`src/rtl/stream_mux.sv`:
```
// N-channel valid/ready stream multiplexer with a one-entry registered output stage.
// Channels are chosen by an explicit select or round-robin, and held for whole packets.
module stream_mux #(
    parameter int WIDTH    = 16,
    parameter int CHANNELS = 4,
    parameter int MODE     = 0,
    parameter int SEL_W    = (CHANNELS > 2) ? $clog2(CHANNELS) : 1
) (
    input  logic                      clk,
    input  logic                      rst_n,
    input  logic [CHANNELS*WIDTH-1:0] in_data,
    input  logic [CHANNELS-1:0]       in_valid,
    input  logic [CHANNELS-1:0]       in_last,
    output logic [CHANNELS-1:0]       in_ready,
    input  logic [SEL_W-1:0]          sel,
    output logic [WIDTH-1:0]          out_data,
    output logic                      out_valid,
    output logic                      out_last,
    input  logic                      out_ready,
    output logic [SEL_W-1:0]          grant,
    output logic                      locked
);

    logic [SEL_W-1:0]    lock_ch_r;
    logic [SEL_W-1:0]    rr_ptr_r;
    logic [SEL_W-1:0]    rr_cand_s;
    logic                rr_ok_s;
    logic [SEL_W-1:0]    cand_s;
    logic                cand_ok_s;
    logic [CHANNELS-1:0] cand_oh_s;
    logic [WIDTH-1:0]    cand_data_s;
    logic                cand_last_s;
    logic                can_accept_s;
    logic                xfer_s;

    assign can_accept_s = !out_valid || out_ready;

    // Round-robin search: walk offsets from farthest to nearest so the nearest valid channel wins.
    always_comb begin
        int               idx;
        logic [SEL_W-1:0] idx_w;
        logic             hit;
        idx       = 0;
        idx_w     = '0;
        hit       = 1'b0;
        rr_cand_s = '0;
        rr_ok_s   = 1'b0;
        for (int off = CHANNELS; off >= 1; off--) begin
            idx       = (int'(rr_ptr_r) + off) % CHANNELS;
            idx_w     = SEL_W'(idx);
            hit       = in_valid[idx_w];
            rr_cand_s = hit ? idx_w : rr_cand_s;
            rr_ok_s   = rr_ok_s | hit;
        end
    end

    // Candidate selection: an open packet pins the channel, otherwise select or arbitrate.
    always_comb begin
        cand_s    = '0;
        cand_ok_s = 1'b0;
        if (locked) begin
            cand_s    = lock_ch_r;
            cand_ok_s = 1'b1;
        end else if (MODE == 1) begin
            cand_s    = rr_cand_s;
            cand_ok_s = rr_ok_s;
        end else begin
            cand_s    = sel;
            cand_ok_s = (int'(sel) < CHANNELS);
        end
    end

    // One-hot decode of the candidate and AND-OR gathering of its data and last marker.
    always_comb begin
        cand_oh_s   = '0;
        cand_data_s = '0;
        for (int i = 0; i < CHANNELS; i++) begin
            cand_oh_s[i] = cand_ok_s && (cand_s == SEL_W'(i));
            cand_data_s  = cand_data_s | (in_data[i*WIDTH +: WIDTH] & {WIDTH{cand_oh_s[i]}});
        end
    end

    assign cand_last_s = |(in_last & cand_oh_s);
    assign in_ready    = cand_oh_s & {CHANNELS{can_accept_s}};
    assign xfer_s      = |(in_valid & in_ready);

    // Output register, packet lock and arbitration pointer.
    always_ff @(posedge clk or negedge rst_n) begin
        if (!rst_n) begin
            out_valid <= 1'b0;
            out_data  <= '0;
            out_last  <= 1'b0;
            grant     <= '0;
            locked    <= 1'b0;
            lock_ch_r <= '0;
            rr_ptr_r  <= SEL_W'(CHANNELS - 1);
        end else if (xfer_s) begin
            out_valid <= 1'b1;
            out_data  <= cand_data_s;
            out_last  <= cand_last_s;
            grant     <= cand_s;
            rr_ptr_r  <= cand_s;
            locked    <= !cand_last_s;
            lock_ch_r <= cand_last_s ? lock_ch_r : cand_s;
        end else if (out_valid && out_ready) begin
            out_valid <= 1'b0;
        end else begin
            out_valid <= out_valid;
        end
    end

endmodule
```
`config.mk`:
```
export PLATFORM = asap7
export DESIGN_NAME = stream_mux
export DESIGN_NICKNAME = d
export VERILOG_FILES = /design/src/rtl/stream_mux.sv
export SDC_FILE = /design/constraint.sdc
export NUM_CORES = 1
export LEC_CHECK = 0
export BUFFER_PORTS_ARGS = -buffer_cell BUFx2_ASAP7_75t_R
export CAP_MARGIN = 30
export CORE_ASPECT_RATIO = 1.1
export CORE_MARGIN = 1.2
export CORE_UTILIZATION = 47
export CORNER = TC
export DETAILED_ROUTE_END_ITERATION = 6
export PLACE_DENSITY = 0.88
export SYNTH_ARGS = -nofsm -noshare
export SYNTH_HDL_FRONTEND = slang
export SYNTH_SLANG_ARGS = --single-unit
```
`constraint.sdc`:
```
# times in ps, capacitances in fF
create_clock -name clk -period 421 [get_ports clk]
set_input_delay 0 -clock clk [delete_from_list [all_inputs] [get_ports clk]]
set_output_delay 0 -clock clk [all_outputs]
set_load 1 [all_outputs]
```
# --- After elaboration in Yosys (flattened, before gate mapping) ---
# Index checks and enable logic that the tools add are counted.
totals:
  ram_bits: 0
  word_cells: 32
  out_inout_bits: 25
  latch_bits: 0
  input_bits: 77
  reg_bits: 23
  n_memories: 0
  romBits: 0
op_classes:
  reduce_logical: 9
  add_sub_neg: 0
  div: 0
  order_cmp: 0
  n_eq_ne: 3
  bitwise_logic: 11
  shift: 0
  mux: 3
  multipliers: 0
ops:
  columns: ["operator", "count"]
  rows:
  - ["16-bit AND", 4]
  - ["16-bit bitwise OR", 3]
  - ["4-bit AND", 3]
  - ["4-bit OR reduction", 2]
  - ["2-bit == test (second input constant)", 2]
  - ["2-bit by 1-bit == test with 1-bit output (second input constant)", 1]
  - ["1-bit zero test", 2]
  - ["2-bit zero test", 1]
  - ["1-bit two-way mux", 2]
  - ["2-bit two-way mux", 1]
  - ["2-bit AND reduction", 1]
  - ["2-bit nonzero test", 1]
  - ["1-bit logical AND", 1]
  - ["1-bit logical OR", 1]
  - ["1-bit inverter", 1]

# --- Longest topological paths before layout ---
# Gate-level depths: netlist of the first run.
depth:
  word_depth: 6
  ltp_mapped: 9
  mapped_depth_nobuf: 6

# --- Least setup slack after synthesis of the first run ---
# No wires, ideal clock.
synth_path:
  path_type: "register to register"
  startpoint: "reg locked"
  endpoint: "reg out_data[3]"
  required_ps: 412.6
  setup_time_ps: 8.4
  synth_period_minus_slack_ps: 308.5
  path_buffers: 2
  setup_slack_ps: 112.5
  path_stages_with_launch: 9
  t_arrival_ps: 300.2
  cell_sequence: "DFFASRHQNx1 -> OR2x6 -> BUFx12f -> AND3x1 -> AO21x2 -> AO22x2 -> BUFx6f -> OA211x2 -> AO21x2"
synth_between:
  elab_chain_len: 6
  elab_cells_between_ends: 15
  classes_between: "eq/ne (3); mux (1); bitwise (9); reduce/logical (2)"
synth_lines:
  columns: ["element", "line_no", "rtl"]
  rows:
  - ["from (decl)", "21", "output logic locked"]
  - ["from (signal assigned)", "103", "locked <= !cand_last_s;"]
  - ["2-bit two-way mux (*)", "61", "if (locked) begin"]
  - ["2-bit by 1-bit == test with 1-bit output or 2-bit zero test (tied branches)", "78", "cand_oh_s[i] = cand_ok_s && (cand_s == SEL_W'(i));"]
  - ["16-bit AND", "79", "cand_data_s = cand_data_s | (in_data[i*WIDTH +: WIDTH] & {WIDTH{cand_oh_s[i]}});"]
  - ["16-bit bitwise OR (3 in series)", "79", null]
  - ["to (signal assigned)", "99", "out_data <= cand_data_s;"]
  - ["to (decl)", "16", "output logic [WIDTH-1:0] out_data,"]
# Every way passes the cells marked *; elsewhere a longest branch is shown, timed or not.
# A chain may end at the register's enable or synchronous reset.

# --- Final worst setup path of the first run ---
layout_path:
  startpoint: "reg locked"
  endpoint: "reg lock_ch_r[1]"
layout_between:
  elab_chain_len: 6
  elab_cells_between_ends: 12
  classes_between: "eq/ne (3); mux (1); bitwise (4); reduce/logical (4)"
layout_lines:
  columns: ["element", "line_no", "rtl"]
  rows:
  - ["2-bit two-way mux (*)", "61", null]
  - ["2-bit by 1-bit == test with 1-bit output (tied with other cells)", "78", null]
  - ["4-bit AND, on equally long branches", "84, 83", null]
  - ["4-bit AND or 4-bit OR reduction (tied branches)", "85, 83", null]
  - ["4-bit OR reduction or 1-bit inverter (tied branches)", null, null]
  - ["2-bit AND reduction (no line)", null, null]
  - ["to (signal assigned)", "104", "lock_ch_r <= cand_last_s ? lock_ch_r : cand_s;"]
  - ["to (decl)", "24", "logic [SEL_W-1:0] lock_ch_r;"]
# Marked as above.

==> metrics.md, run 1 <==
| Metric | Value |
|---|---|
| RSZ-0062 raised after global routing | false |
| Post-Syn Area | 25.05 um^2 |
| Clk sink count | 23 |
| Cells after synthesis | 197 |
| I/O Buffers | 101 |
| Most frequent cell after synthesis | AO21x1 |
| Post-CTS setup buffers | 0 |
| Root Buffer Master | BUFx2 |
| Wire length per cell | 1.745 um |
| Later-pin clock latency in the skew report | 48 ps |
| Crit path required time | 453 ps |
| Die W | 9.360 um |
| Gp weighted congestion | 0.5041 |
| Async S/R FF share, synth | 1.000 |
| Layout cell share with drive strength beyond 1 | 0.5346 |
| R2r startpoint | locked |
| Placement Setup Slack | 54.84 ps |
| Xor/xnor share of the synthesized area | 0 |
| Setup Skew | 5.322 ps |
| Post-synthesis sequential area ratio | 0.3481 |
| First-pass GRT wire length | 1006 um |
| Tcrit/Tclk final | 0.8993 |
| Slew at the pin closest to its max-slew limit | 163.1 ps |
| Crit start category | flip-flop |
| Vias post-DR | 2401 |
| Cells on worst reg2reg path | 6 |
| Final antenna diode count | 0 |
| Clk buf depth | 2 |
| Die H | 10.06 um |
| Grt ovf | 0 |
| Largest area contributor in the netlist | DFFASRHQNx1 |
| Max-cap violations | 0 |
| DIE AREA | 94.12 um^2 |
| # DRC | 0 |
| Min Tclk post-route | 378.6 ps |
| R2R Path End | lock_ch_r[1] |
| Routed wl M3 | 283 um |
| Hold Path Class | primary input to flip-flop |
| Fmax | 2.641 GHz |
| Clk slew on worst S/H paths | 40 ps |
| Initial Utilization | 0.4971 |
| HPWL reported at the end of detailed placement | 552.3 um |
| Area contributors post-synth | DFFASRHQNx1, AO21x1, AO221x1, AND3x1, OA211x2 |
| Final WS setup | 42.39 ps |
| Most frequent cells after synthesis | AO21x1, AND3x1, DFFASRHQNx1 |
| Num CTS Buffers | 3 |
| Starting DRC count in detailed routing | 58 |
| M4 WL | 73 um |
| P&R area growth vs syn | 38.54% |
| Largest net degree at the start of global routing | 25 |
| Cell Pwr Density | 16860 nW/um^2 |
| CTS tree | built |
| Register bit total from synthesis | 23 |
| Row cnt | 27 |
| Share of the synthesized area in the top cell type | 0.3481 |
| I/O pin cnt | 102 |
| WL M2 | 208 um |
| Drt pass-1 iters | 3 |
| Final hold vios | 0 |
| WL final | 649 um |
| Inst Count DP | 361 |
| H-tree lvl count | 1 |
| Compound-Gate Fraction of Synth Area | 0.3568 |
| Worst Setup EP | lock_ch_r[1] |
| Adder-Cell Fraction of Synth Area | 0 |
| CORE AREA | 50.39 um^2 |
| Crit. End Element | flip-flop |
| Setup TNS | 0 ps |
| Via/cell ratio | 6.454 |
| Syn. warnings | 1 |
| Critical path data arrival time | 410 ps |
| Largest family of logic cells by synthesized area | compound AO/OA/AOI/OAI gates |
| Finished Layout Cells | 372 |
| Crit Path Category | flip-flop to flip-flop |
| Avg Cell Area, Syn | 0.1271 um^2 |
| Slew Viols, Final | 0 |
| Setup violators final | 0 |
| P_leak | 0.02431 uW |
| Worst-path fanout max | 22 |
| Antenna viol nets, final | 0 |
| Crit path launch | locked |
| Relative slew slack | 0.4903 |
| Synth unique cells | 22 |
| GRT Total Usage | 0.08323 |
| Layout net count | 396 |
| Hold Path Depth | 5 |
| Peak VDD IR | 4548 uV |
| Dominant synthesized flop cell | DFFASRHQNx1 |
| Worst reg2reg setup slack | 42 ps |
| Status | finished clean |
| Area share of and/or/nand/nor cells after synthesis | 0.1921 |
| Vias in the first global route | 2287 |
-- placed cells by master (no fill, tap or decap) --
master	count
AND3x1	23
NAND2x1	6
BUFx3	5
AOI21x1	4
AO22x2	1
INVx1	21
BUFx2	111
BUFx10	1
AOI211x1	1
OR2x6	1
AO21x2	8
AOI22x1	1
OAI21x1	2
OA211x2	16
DFFASRHQNx1	23
TIEHIx1	23
OR2x2	3
AND2x2	21
AO21x1	28
OA21x2	3
AO221x1	16
-- per-stage QoR --
stage | total power, uW | instance area, um^2 | utilization | hold slack [ps]
5_1_grt | 610.1 | 34.70 | 0.6887 | 2.438
4_1_cts | 585.8 | 34.70 | 0.6887 | 0.5892
6_report | 584.9 | 34.70 | 0.6887 | 0.1357
3_3_place_gp | 543.7 | 33.77 | 0.6701 | 17.81
3_5_place_dp | 549.1 | 33.77 | 0.6701 | 17.36
2_1_floorplan | 490.4 | 26.01 | - | -21.16
-- flip-flops by register name, indices dropped and copies added, names as in the netlist --
register / count
lock_ch_r: 2
grant: 2
locked: 1
out_valid: 1
out_last: 1
out_data: 16
-- what timing repair did --
item | CTS | global route
setup endpoints to repair | 0 | 0
hold endpoints to repair | 25 | 0
resized for setup | 0 | 0
hold buffers | 7 | 0
-- power breakdown --
| part | switching, uW | internal, uW |
|---|---|---|
| combinational | 201 | 218 |
| sequential | 14.6 | 115 |
| clock | 18.9 | 17.3 |
| total | 234 | 351 |
-- worst min path at each step --
stage	start	slack (ps)	to
finish	in_last[3]	0.1	lock_ch_r[0]
global route	in_last[3]	2	lock_ch_r[0]
CTS	in_last[3]	0.6	lock_ch_r[0]
detailed placement	rst_n	17	out_data[13]
global placement	rst_n	18	out_data[15]
floorplan	rst_n	-21	grant[0]
-- critical path, cell delays in order (launching register included) --
cell and delay (ps):
DFFASRHQNx1 92, NAND2x1 55, NAND2x1 27, AO21x2 36, AOI22x1 77, OR2x2 50, OA21x2 22
-- layout make-up --
| type | count | area [um^2] |
|---|---|---|
| clock buffers | 4 | 0.4228 |
| well taps | 54 | 1.575 |
| multi-input cells | 134 | 13.75 |
| repair buffers | 113 | 8.311 |
| flip-flops and latches | 23 | 8.719 |
| fillers | 306 | 15.69 |
| tie cells | 23 | 1.006 |
| inverters | 21 | 0.9185 |
-- cells by family after synthesis --
group | after synthesis
AND/OR/NAND/NOR | 54
flip-flops | 23
AO/OA/AOI/OAI | 80
other | 1
buffers and inverters | 39
-- routing by layer --
layer	share of wire	vias to the layer above	GRT usage
M5	0.13	0	0.06236
M4	0.11	71	0.02368
M6	0	0	0
M7	0	-	0
M1	-	923	-
M2	0.32	1208	0.1704
M3	0.44	199	0.1550
Power figures use the tool's default switching activity.
==> run 2: changes to the inputs <==
--- a/config.mk
+++ b/config.mk
@@ -13,6 +13,7 @@
 export CORNER = TC
 export DETAILED_ROUTE_END_ITERATION = 6
 export PLACE_DENSITY = 0.88
+export RECOVER_POWER = 100
 export SYNTH_ARGS = -nofsm -noshare
 export SYNTH_HDL_FRONTEND = slang
 export SYNTH_SLANG_ARGS = --single-unit
==> metrics.md, run 2 (synthesis gave the netlist of run 1 again) <==
| Metric | Value |
|---|---|
| Min Tclk post-route | 377.5 ps (was 378.6 ps) |
| FILL cells | 309 (was 306) |
| Wire length per cell | 1.747 um (was 1.745 um) |
| HPWL reported at the end of detailed placement | 552.3 um (unchanged) |
| Starting DRC count in detailed routing | 55 (was 58) |
| Gp weighted congestion | 0.5041 (unchanged) |
| Routed wl M3 | 284 um (was 283 um) |
| CTS tree | built (unchanged) |
| H-tree lvl count | 1 (unchanged) |
| Max-cap violations | 0 (unchanged) |
| Tcrit/Tclk final | 0.8966 (was 0.8993) |
| Row cnt | 27 (unchanged) |
| Die W | 9.360 um (unchanged) |
| Clk sink count | 23 (unchanged) |
| Peak VDD IR | 4470 uV (was 4548 uV) |
| Critical path data arrival time | 409 ps (was 410 ps) |
| Relative slew slack | 0.5028 (was 0.4903) |
| Hold Path Depth | 5 (unchanged) |
| Largest net degree at the start of global routing | 25 (unchanged) |
| Setup TNS | 0 ps (unchanged) |
| I/O pin cnt | 102 (unchanged) |
| Antenna viol nets, final | 0 (unchanged) |
| Via/cell ratio | 6.363 (was 6.454) |
| Vias post-DR | 2367 (was 2401) |
| Drt pass-1 iters | 4 (was 3) |
| M4 WL | 71 um (was 73 um) |
| Fmax | 2.649 GHz (was 2.641 GHz) |
| Crit start category | flip-flop (unchanged) |
| Setup Skew | 4.909 ps (was 5.322 ps) |
| I/O Buffers | 101 (unchanged) |
| # DRC | 0 (unchanged) |
| Worst-path fanout max | 22 (unchanged) |
| First-pass GRT wire length | 1006 um (unchanged) |
| RSZ-0062 raised after global routing | false (unchanged) |
| Crit Path Category | flip-flop to flip-flop (unchanged) |
| Final hold vios | 0 (unchanged) |
| Die H | 10.06 um (unchanged) |
| P&R area growth vs syn | 38.24% (was 38.54%) |
| Cell Pwr Density | 16790 nW/um^2 (was 16860 nW/um^2) |
| Biggest register | out_data (unchanged) |
| GRT Total Usage | 0.08323 (unchanged) |
| Grt ovf | 0 (unchanged) |
| Hold Path Class | primary input to flip-flop (unchanged) |
| Vias in the first global route | 2287 (unchanged) |
| Slew Viols, Final | 0 (unchanged) |
| Commonest cells after routing, fill and taps aside | BUFx2, AO21x1, AND3x1, DFFASRHQNx1, TIEHIx1 (unchanged) |
| Tot Pwr | 581.3 uW (was 584.9 uW) |
| Initial Utilization | 0.4971 (unchanged) |
| Final antenna diode count | 0 (unchanged) |
| Setup violators final | 0 (unchanged) |
| Crit path required time | 453 ps (about the same) |
| Max reg flops | 16 (unchanged) |
| Status | finished clean (unchanged) |
| Crit. End Element | flip-flop (unchanged) |
| Post-CTS setup buffers | 0 (unchanged) |
| P_leak | 0.02412 uW (was 0.02431 uW) |
| CORE AREA | 50.39 um^2 (unchanged) |
| Clk slew on worst S/H paths | 39 ps (was 40 ps) |
| Cells on worst reg2reg path | 6 (unchanged) |
| Clk buf depth | 2 (unchanged) |
| DIE AREA | 94.12 um^2 (unchanged) |
| Layout net count | 396 (unchanged) |
| Root Buffer Master | BUFx2 (unchanged) |
| Num CTS Buffers | 3 (unchanged) |
| Layout cell share with drive strength beyond 1 | 0.5283 (was 0.5346) |
| WL final | 650 um (was 649 um) |
| Largest regs | out_data: 16 flops, grant: 2 flops, lock_ch_r: 2 flops (unchanged) |
| Slew at the pin closest to its max-slew limit | 159.1 ps (was 163.1 ps) |
| Most common cell after layout, fill and taps aside | BUFx2 (unchanged) |
| Later-pin clock latency in the skew report | 48 ps (about the same) |
| WL M2 | 210 um (was 208 um) |
-- run 2: cell count changes in the layout (fill, tap and decap cells not counted) --
cell | previous run | this run
BUFx2 | 111 | 114
AO22x1 | 0 | 1
AO21x2 | 8 | 7
AO21x1 | 28 | 29
AO22x2 | 1 | 0
BUFx3 | 5 | 2
-- run 2: critical path, stage by stage, from the launching register on --
cell	delay (ps)
DFFASRHQNx1	91
NAND2x1	55
NAND2x1	27
AO21x1	35
AOI22x1	78
OR2x2	49
OA21x2	22
-- run 2: layer usage --
layer | vias to the layer above | track usage | share of wire
M1 | 923 | - | -
M2 | 1197 | 0.1704 | 0.32
M3 | 179 | 0.1550 | 0.44
M4 | 68 | 0.02368 | 0.11
M5 | 0 | 0.06236 | 0.13
M6 | 0 | 0 | 0
M7 | - | 0 | 0
-- run 2: worst paths after layout --
check | start | endpoint | slack (ps)
max in group asynchronous | rst_n | grant[1] | 388
setup reg to reg | locked | lock_ch_r[1] | 44
hold reg to reg | out_last | out_last | 68
hold / removal | in_last[3] | lock_ch_r[0] | 1
min in group asynchronous | rst_n | out_data[1] | 6
setup / recovery | locked | lock_ch_r[1] | 44
-- run 2: area by class of cell --
cell class,instances,area [um^2],share of cell area
timing repair buffer,113,8.267,0.2387
clock buffer,4,0.4228,0.01221
sequential,23,8.719,0.2518
multi-input combinational,134,13.72,0.3962
tap,54,1.575,0.04547
inverter,21,0.9185,0.02653
tie,23,1.006,0.02905
-- run 2: power by group --
group	total (uW)	internal [uW]	switching, uW
clock	36.1	17.3	18.8
combinational	416	216	200
sequential	130	115	14.5
-- run 2: what timing repair did --
item                      4_1_cts  5_1_grt
hold buffers                    7        0
resized for setup               0        0
hold endpoints to repair       25        0
-- run 2: through the flow --
step	cells	setup slack (ps)	instance area, um^2	hold WS, ps	utilization
6_report	372	43.54	34.63	1.216	0.6872
5_1_grt	372	25.44	34.63	2.438	0.6872
4_1_cts	372	44.60	34.70	0.5892	0.6887
3_5_place_dp	361	54.84	33.77	17.36	0.6701
3_3_place_gp	361	61.24	33.77	17.81	0.6701
2_1_floorplan	219	112.5	26.01	-21.16	-
==> run 3: changes to the inputs <==
--- a/config.mk
+++ b/config.mk
@@ -9,10 +9,10 @@
 export CAP_MARGIN = 30
 export CORE_ASPECT_RATIO = 1.1
 export CORE_MARGIN = 1.2
-export CORE_UTILIZATION = 47
+export CORE_UTILIZATION = 40
 export CORNER = TC
 export DETAILED_ROUTE_END_ITERATION = 6
-export PLACE_DENSITY = 0.88
+export PLACE_DENSITY = 0.78
 export RECOVER_POWER = 100
 export SYNTH_ARGS = -nofsm -noshare
 export SYNTH_HDL_FRONTEND = slang
==> metrics.md, run 3 (synthesis gave the netlist of run 1 again) <==
| Metric | Value |
|---|---|
| Layout cell share with drive strength beyond 1 | 0.5268 (was 0.5283) |
| Final hold vios | 0 (unchanged) |
| Worst-path fanout max | 37 (was 22) |
| Setup Skew | 4.125 ps (was 4.909 ps) |
| P&R area growth vs syn | 37.78% (was 38.24%) |
| Crit Path Category | flip-flop to flip-flop (unchanged) |
| Max reg flops | 16 (unchanged) |
| Inst Count DP | 366 (was 361) |
| Via/cell ratio | 6.257 (was 6.363) |
| WL M2 | 220 um (was 210 um) |
| Biggest register | out_data (unchanged) |
| Clk sink count | 23 (unchanged) |
| I/O pin cnt | 102 (unchanged) |
| GRT Total Usage | 0.07762 (was 0.08323) |
| M4 WL | 71 um (unchanged) |
| CTS tree | built (unchanged) |
| Cells on worst reg2reg path | 7 (was 6) |
| Slew Viols, Final | 0 (unchanged) |
| Peak VDD IR | 3617 uV (was 4470 uV) |
| Starting DRC count in detailed routing | 52 (was 55) |
| Setup TNS | 0 ps (unchanged) |
| Die W | 9.945 um (was 9.360 um) |
| Hold Path Class | primary input to flip-flop (unchanged) |
| Finished Layout Cells | 377 (was 372) |
| Crit path required time | 453 ps (about the same) |
| Cell Pwr Density | 16530 nW/um^2 (was 16790 nW/um^2) |
| Crit path launch | locked (unchanged) |
| R2r startpoint | locked (unchanged) |
| Relative slew slack | 0.4858 (was 0.5028) |
| Later-pin clock latency in the skew report | 48 ps (about the same) |
| R2R Path End | lock_ch_r[0] (was lock_ch_r[1]) |
| Worst Setup EP | lock_ch_r[0] (was lock_ch_r[1]) |
| Crit. End Element | flip-flop (unchanged) |
| Row cnt | 30 (was 27) |
| Min Tclk post-route | 381.3 ps (was 377.5 ps) |
| Tcrit/Tclk final | 0.9058 (was 0.8966) |
| Routed wl M3 | 318 um (was 284 um) |
| Status | finished clean (unchanged) |
| Multi-input gate area | 13.63 um^2 (was 13.72 um^2) |
| Commonest cells after routing, fill and taps aside | BUFx2, AO21x1, AND3x1, DFFASRHQNx1, TIEHIx1 (unchanged) |
| WL final | 676 um (was 650 um) |
| # DRC | 0 (unchanged) |
| Setup violators final | 0 (unchanged) |
| Final Util | 0.5717 (was 0.6872) |
| Hold Path Depth | 5 (unchanged) |
| Post-CTS Resized | 0 (unchanged) |
| Die H | 10.70 um (was 10.06 um) |
| Root Buffer Master | BUFx2 (unchanged) |
| Num CTS Buffers | 3 (unchanged) |
| Layout net count | 395 (was 396) |
| H-tree lvl count | 1 (unchanged) |
| Vias post-DR | 2359 (was 2367) |
| Worst reg2reg setup slack | 40 ps (was 44 ps) |
| Drt pass-1 iters | 3 (was 4) |
| Fmax | 2.622 GHz (was 2.649 GHz) |
| Critical path data arrival time | 413 ps (was 409 ps) |
| Final antenna diode count | 0 (unchanged) |
| Largest net degree at the start of global routing | 38 (was 25) |
| Gp weighted congestion | 0.4969 (was 0.5041) |
| P_leak | 0.02368 uW (was 0.02412 uW) |
| Max-cap violations | 0 (unchanged) |
| Largest regs | out_data: 16 flops, grant: 2 flops, lock_ch_r: 2 flops (unchanged) |
| Initial Utilization | 0.4150 (was 0.4971) |
| HPWL reported at the end of detailed placement | 568.8 um (was 552.3 um) |
| Grt ovf | 0 (unchanged) |
| RSZ-0062 raised after global routing | false (unchanged) |
| CORE AREA | 60.36 um^2 (was 50.39 um^2) |
| Clk slew on worst S/H paths | 37 ps (was 39 ps) |
| Slew at the pin closest to its max-slew limit | 164.5 ps (was 159.1 ps) |
| DIE AREA | 106.4 um^2 (was 94.12 um^2) |
| Vias in the first global route | 2382 (was 2287) |
| Register Area | 8.719 um^2 (unchanged) |
| I/O Buffers | 101 (unchanged) |
| Wire length per cell | 1.793 um (was 1.747 um) |
| FILL cells | 382 (was 309) |
| Crit start category | flip-flop (unchanged) |
| Clk buf depth | 2 (unchanged) |
| Antenna viol nets, final | 0 (unchanged) |
| Most common cell after layout, fill and taps aside | BUFx2 (unchanged) |
| First-pass GRT wire length | 1077 um (was 1006 um) |
run 3: cell count changes in the layout (fill, tap and decap cells not counted), sizes merged:
cell,before,now
BUF,117,116
run 3: power by group:
group	leakage (uW)	internal (uW)	switching, uW
logic	0.0194	212	201
registers	0.00405	115	13.8
clock network	0.000273	9.73	18.7
run 3: worst min-delay path by stage:
stage | startpoint | endpoint | slack (ps)
2_1_floorplan | rst_n | grant[0] | -21
3_3_place_gp | rst_n | out_data[6] | 17
3_5_place_dp | rst_n | out_data[7] | 18
4_1_cts | in_last[3] | lock_ch_r[1] | 2
5_1_grt | in_last[3] | lock_ch_r[1] | 3
6_report | in_last[3] | lock_ch_r[1] | 2
run 3: layer usage:
metal,global-route usage,part of all wire
M7,0,0
M6,0,0
M5,0.04108,0.096
M4,0.02441,0.11
M3,0.1580,0.47
M2,0.1555,0.33
run 3: final cells by class:
cell class	count	area share
inverters	21	0.02662
flip-flops and latches	23	0.2526
repair buffers	112	0.2374
multi-input cells	134	0.3950
well taps	60	0.05070
clock buffers	4	0.008450
tie cells	23	0.02915
run 3: worst max-delay path: stages, from the launching register on:
cell and delay (ps):
DFFASRHQNx1 89, OR2x2 56, NAND2x1 31, BUFx2 71
AOI211x1 33, AOI21x1 31, OR2x2 30, OA21x2 21
run 3: metrics by stage:
stage               hold WS (ps)  instance area [um^2]  worst slack [ps]  total power (uW)
global route               2.584                 34.51             20.33             595.8
CTS                        1.980                 34.66             52.57             576.9
floorplan                 -21.16                 26.01             112.5             490.4
global placement           17.48                 33.85             64.78             543.0
detailed placement         17.93                 33.85             58.75             547.7
finish                     2.006                 34.51             39.66             570.6
run 3: timing repair:
| action | CTS | global route |
|---|---|---|
| setup buffers | 0 | 0 |
| hold buffers | 7 | 0 |
| endpoints found under the hold margin | 25 | 0 |
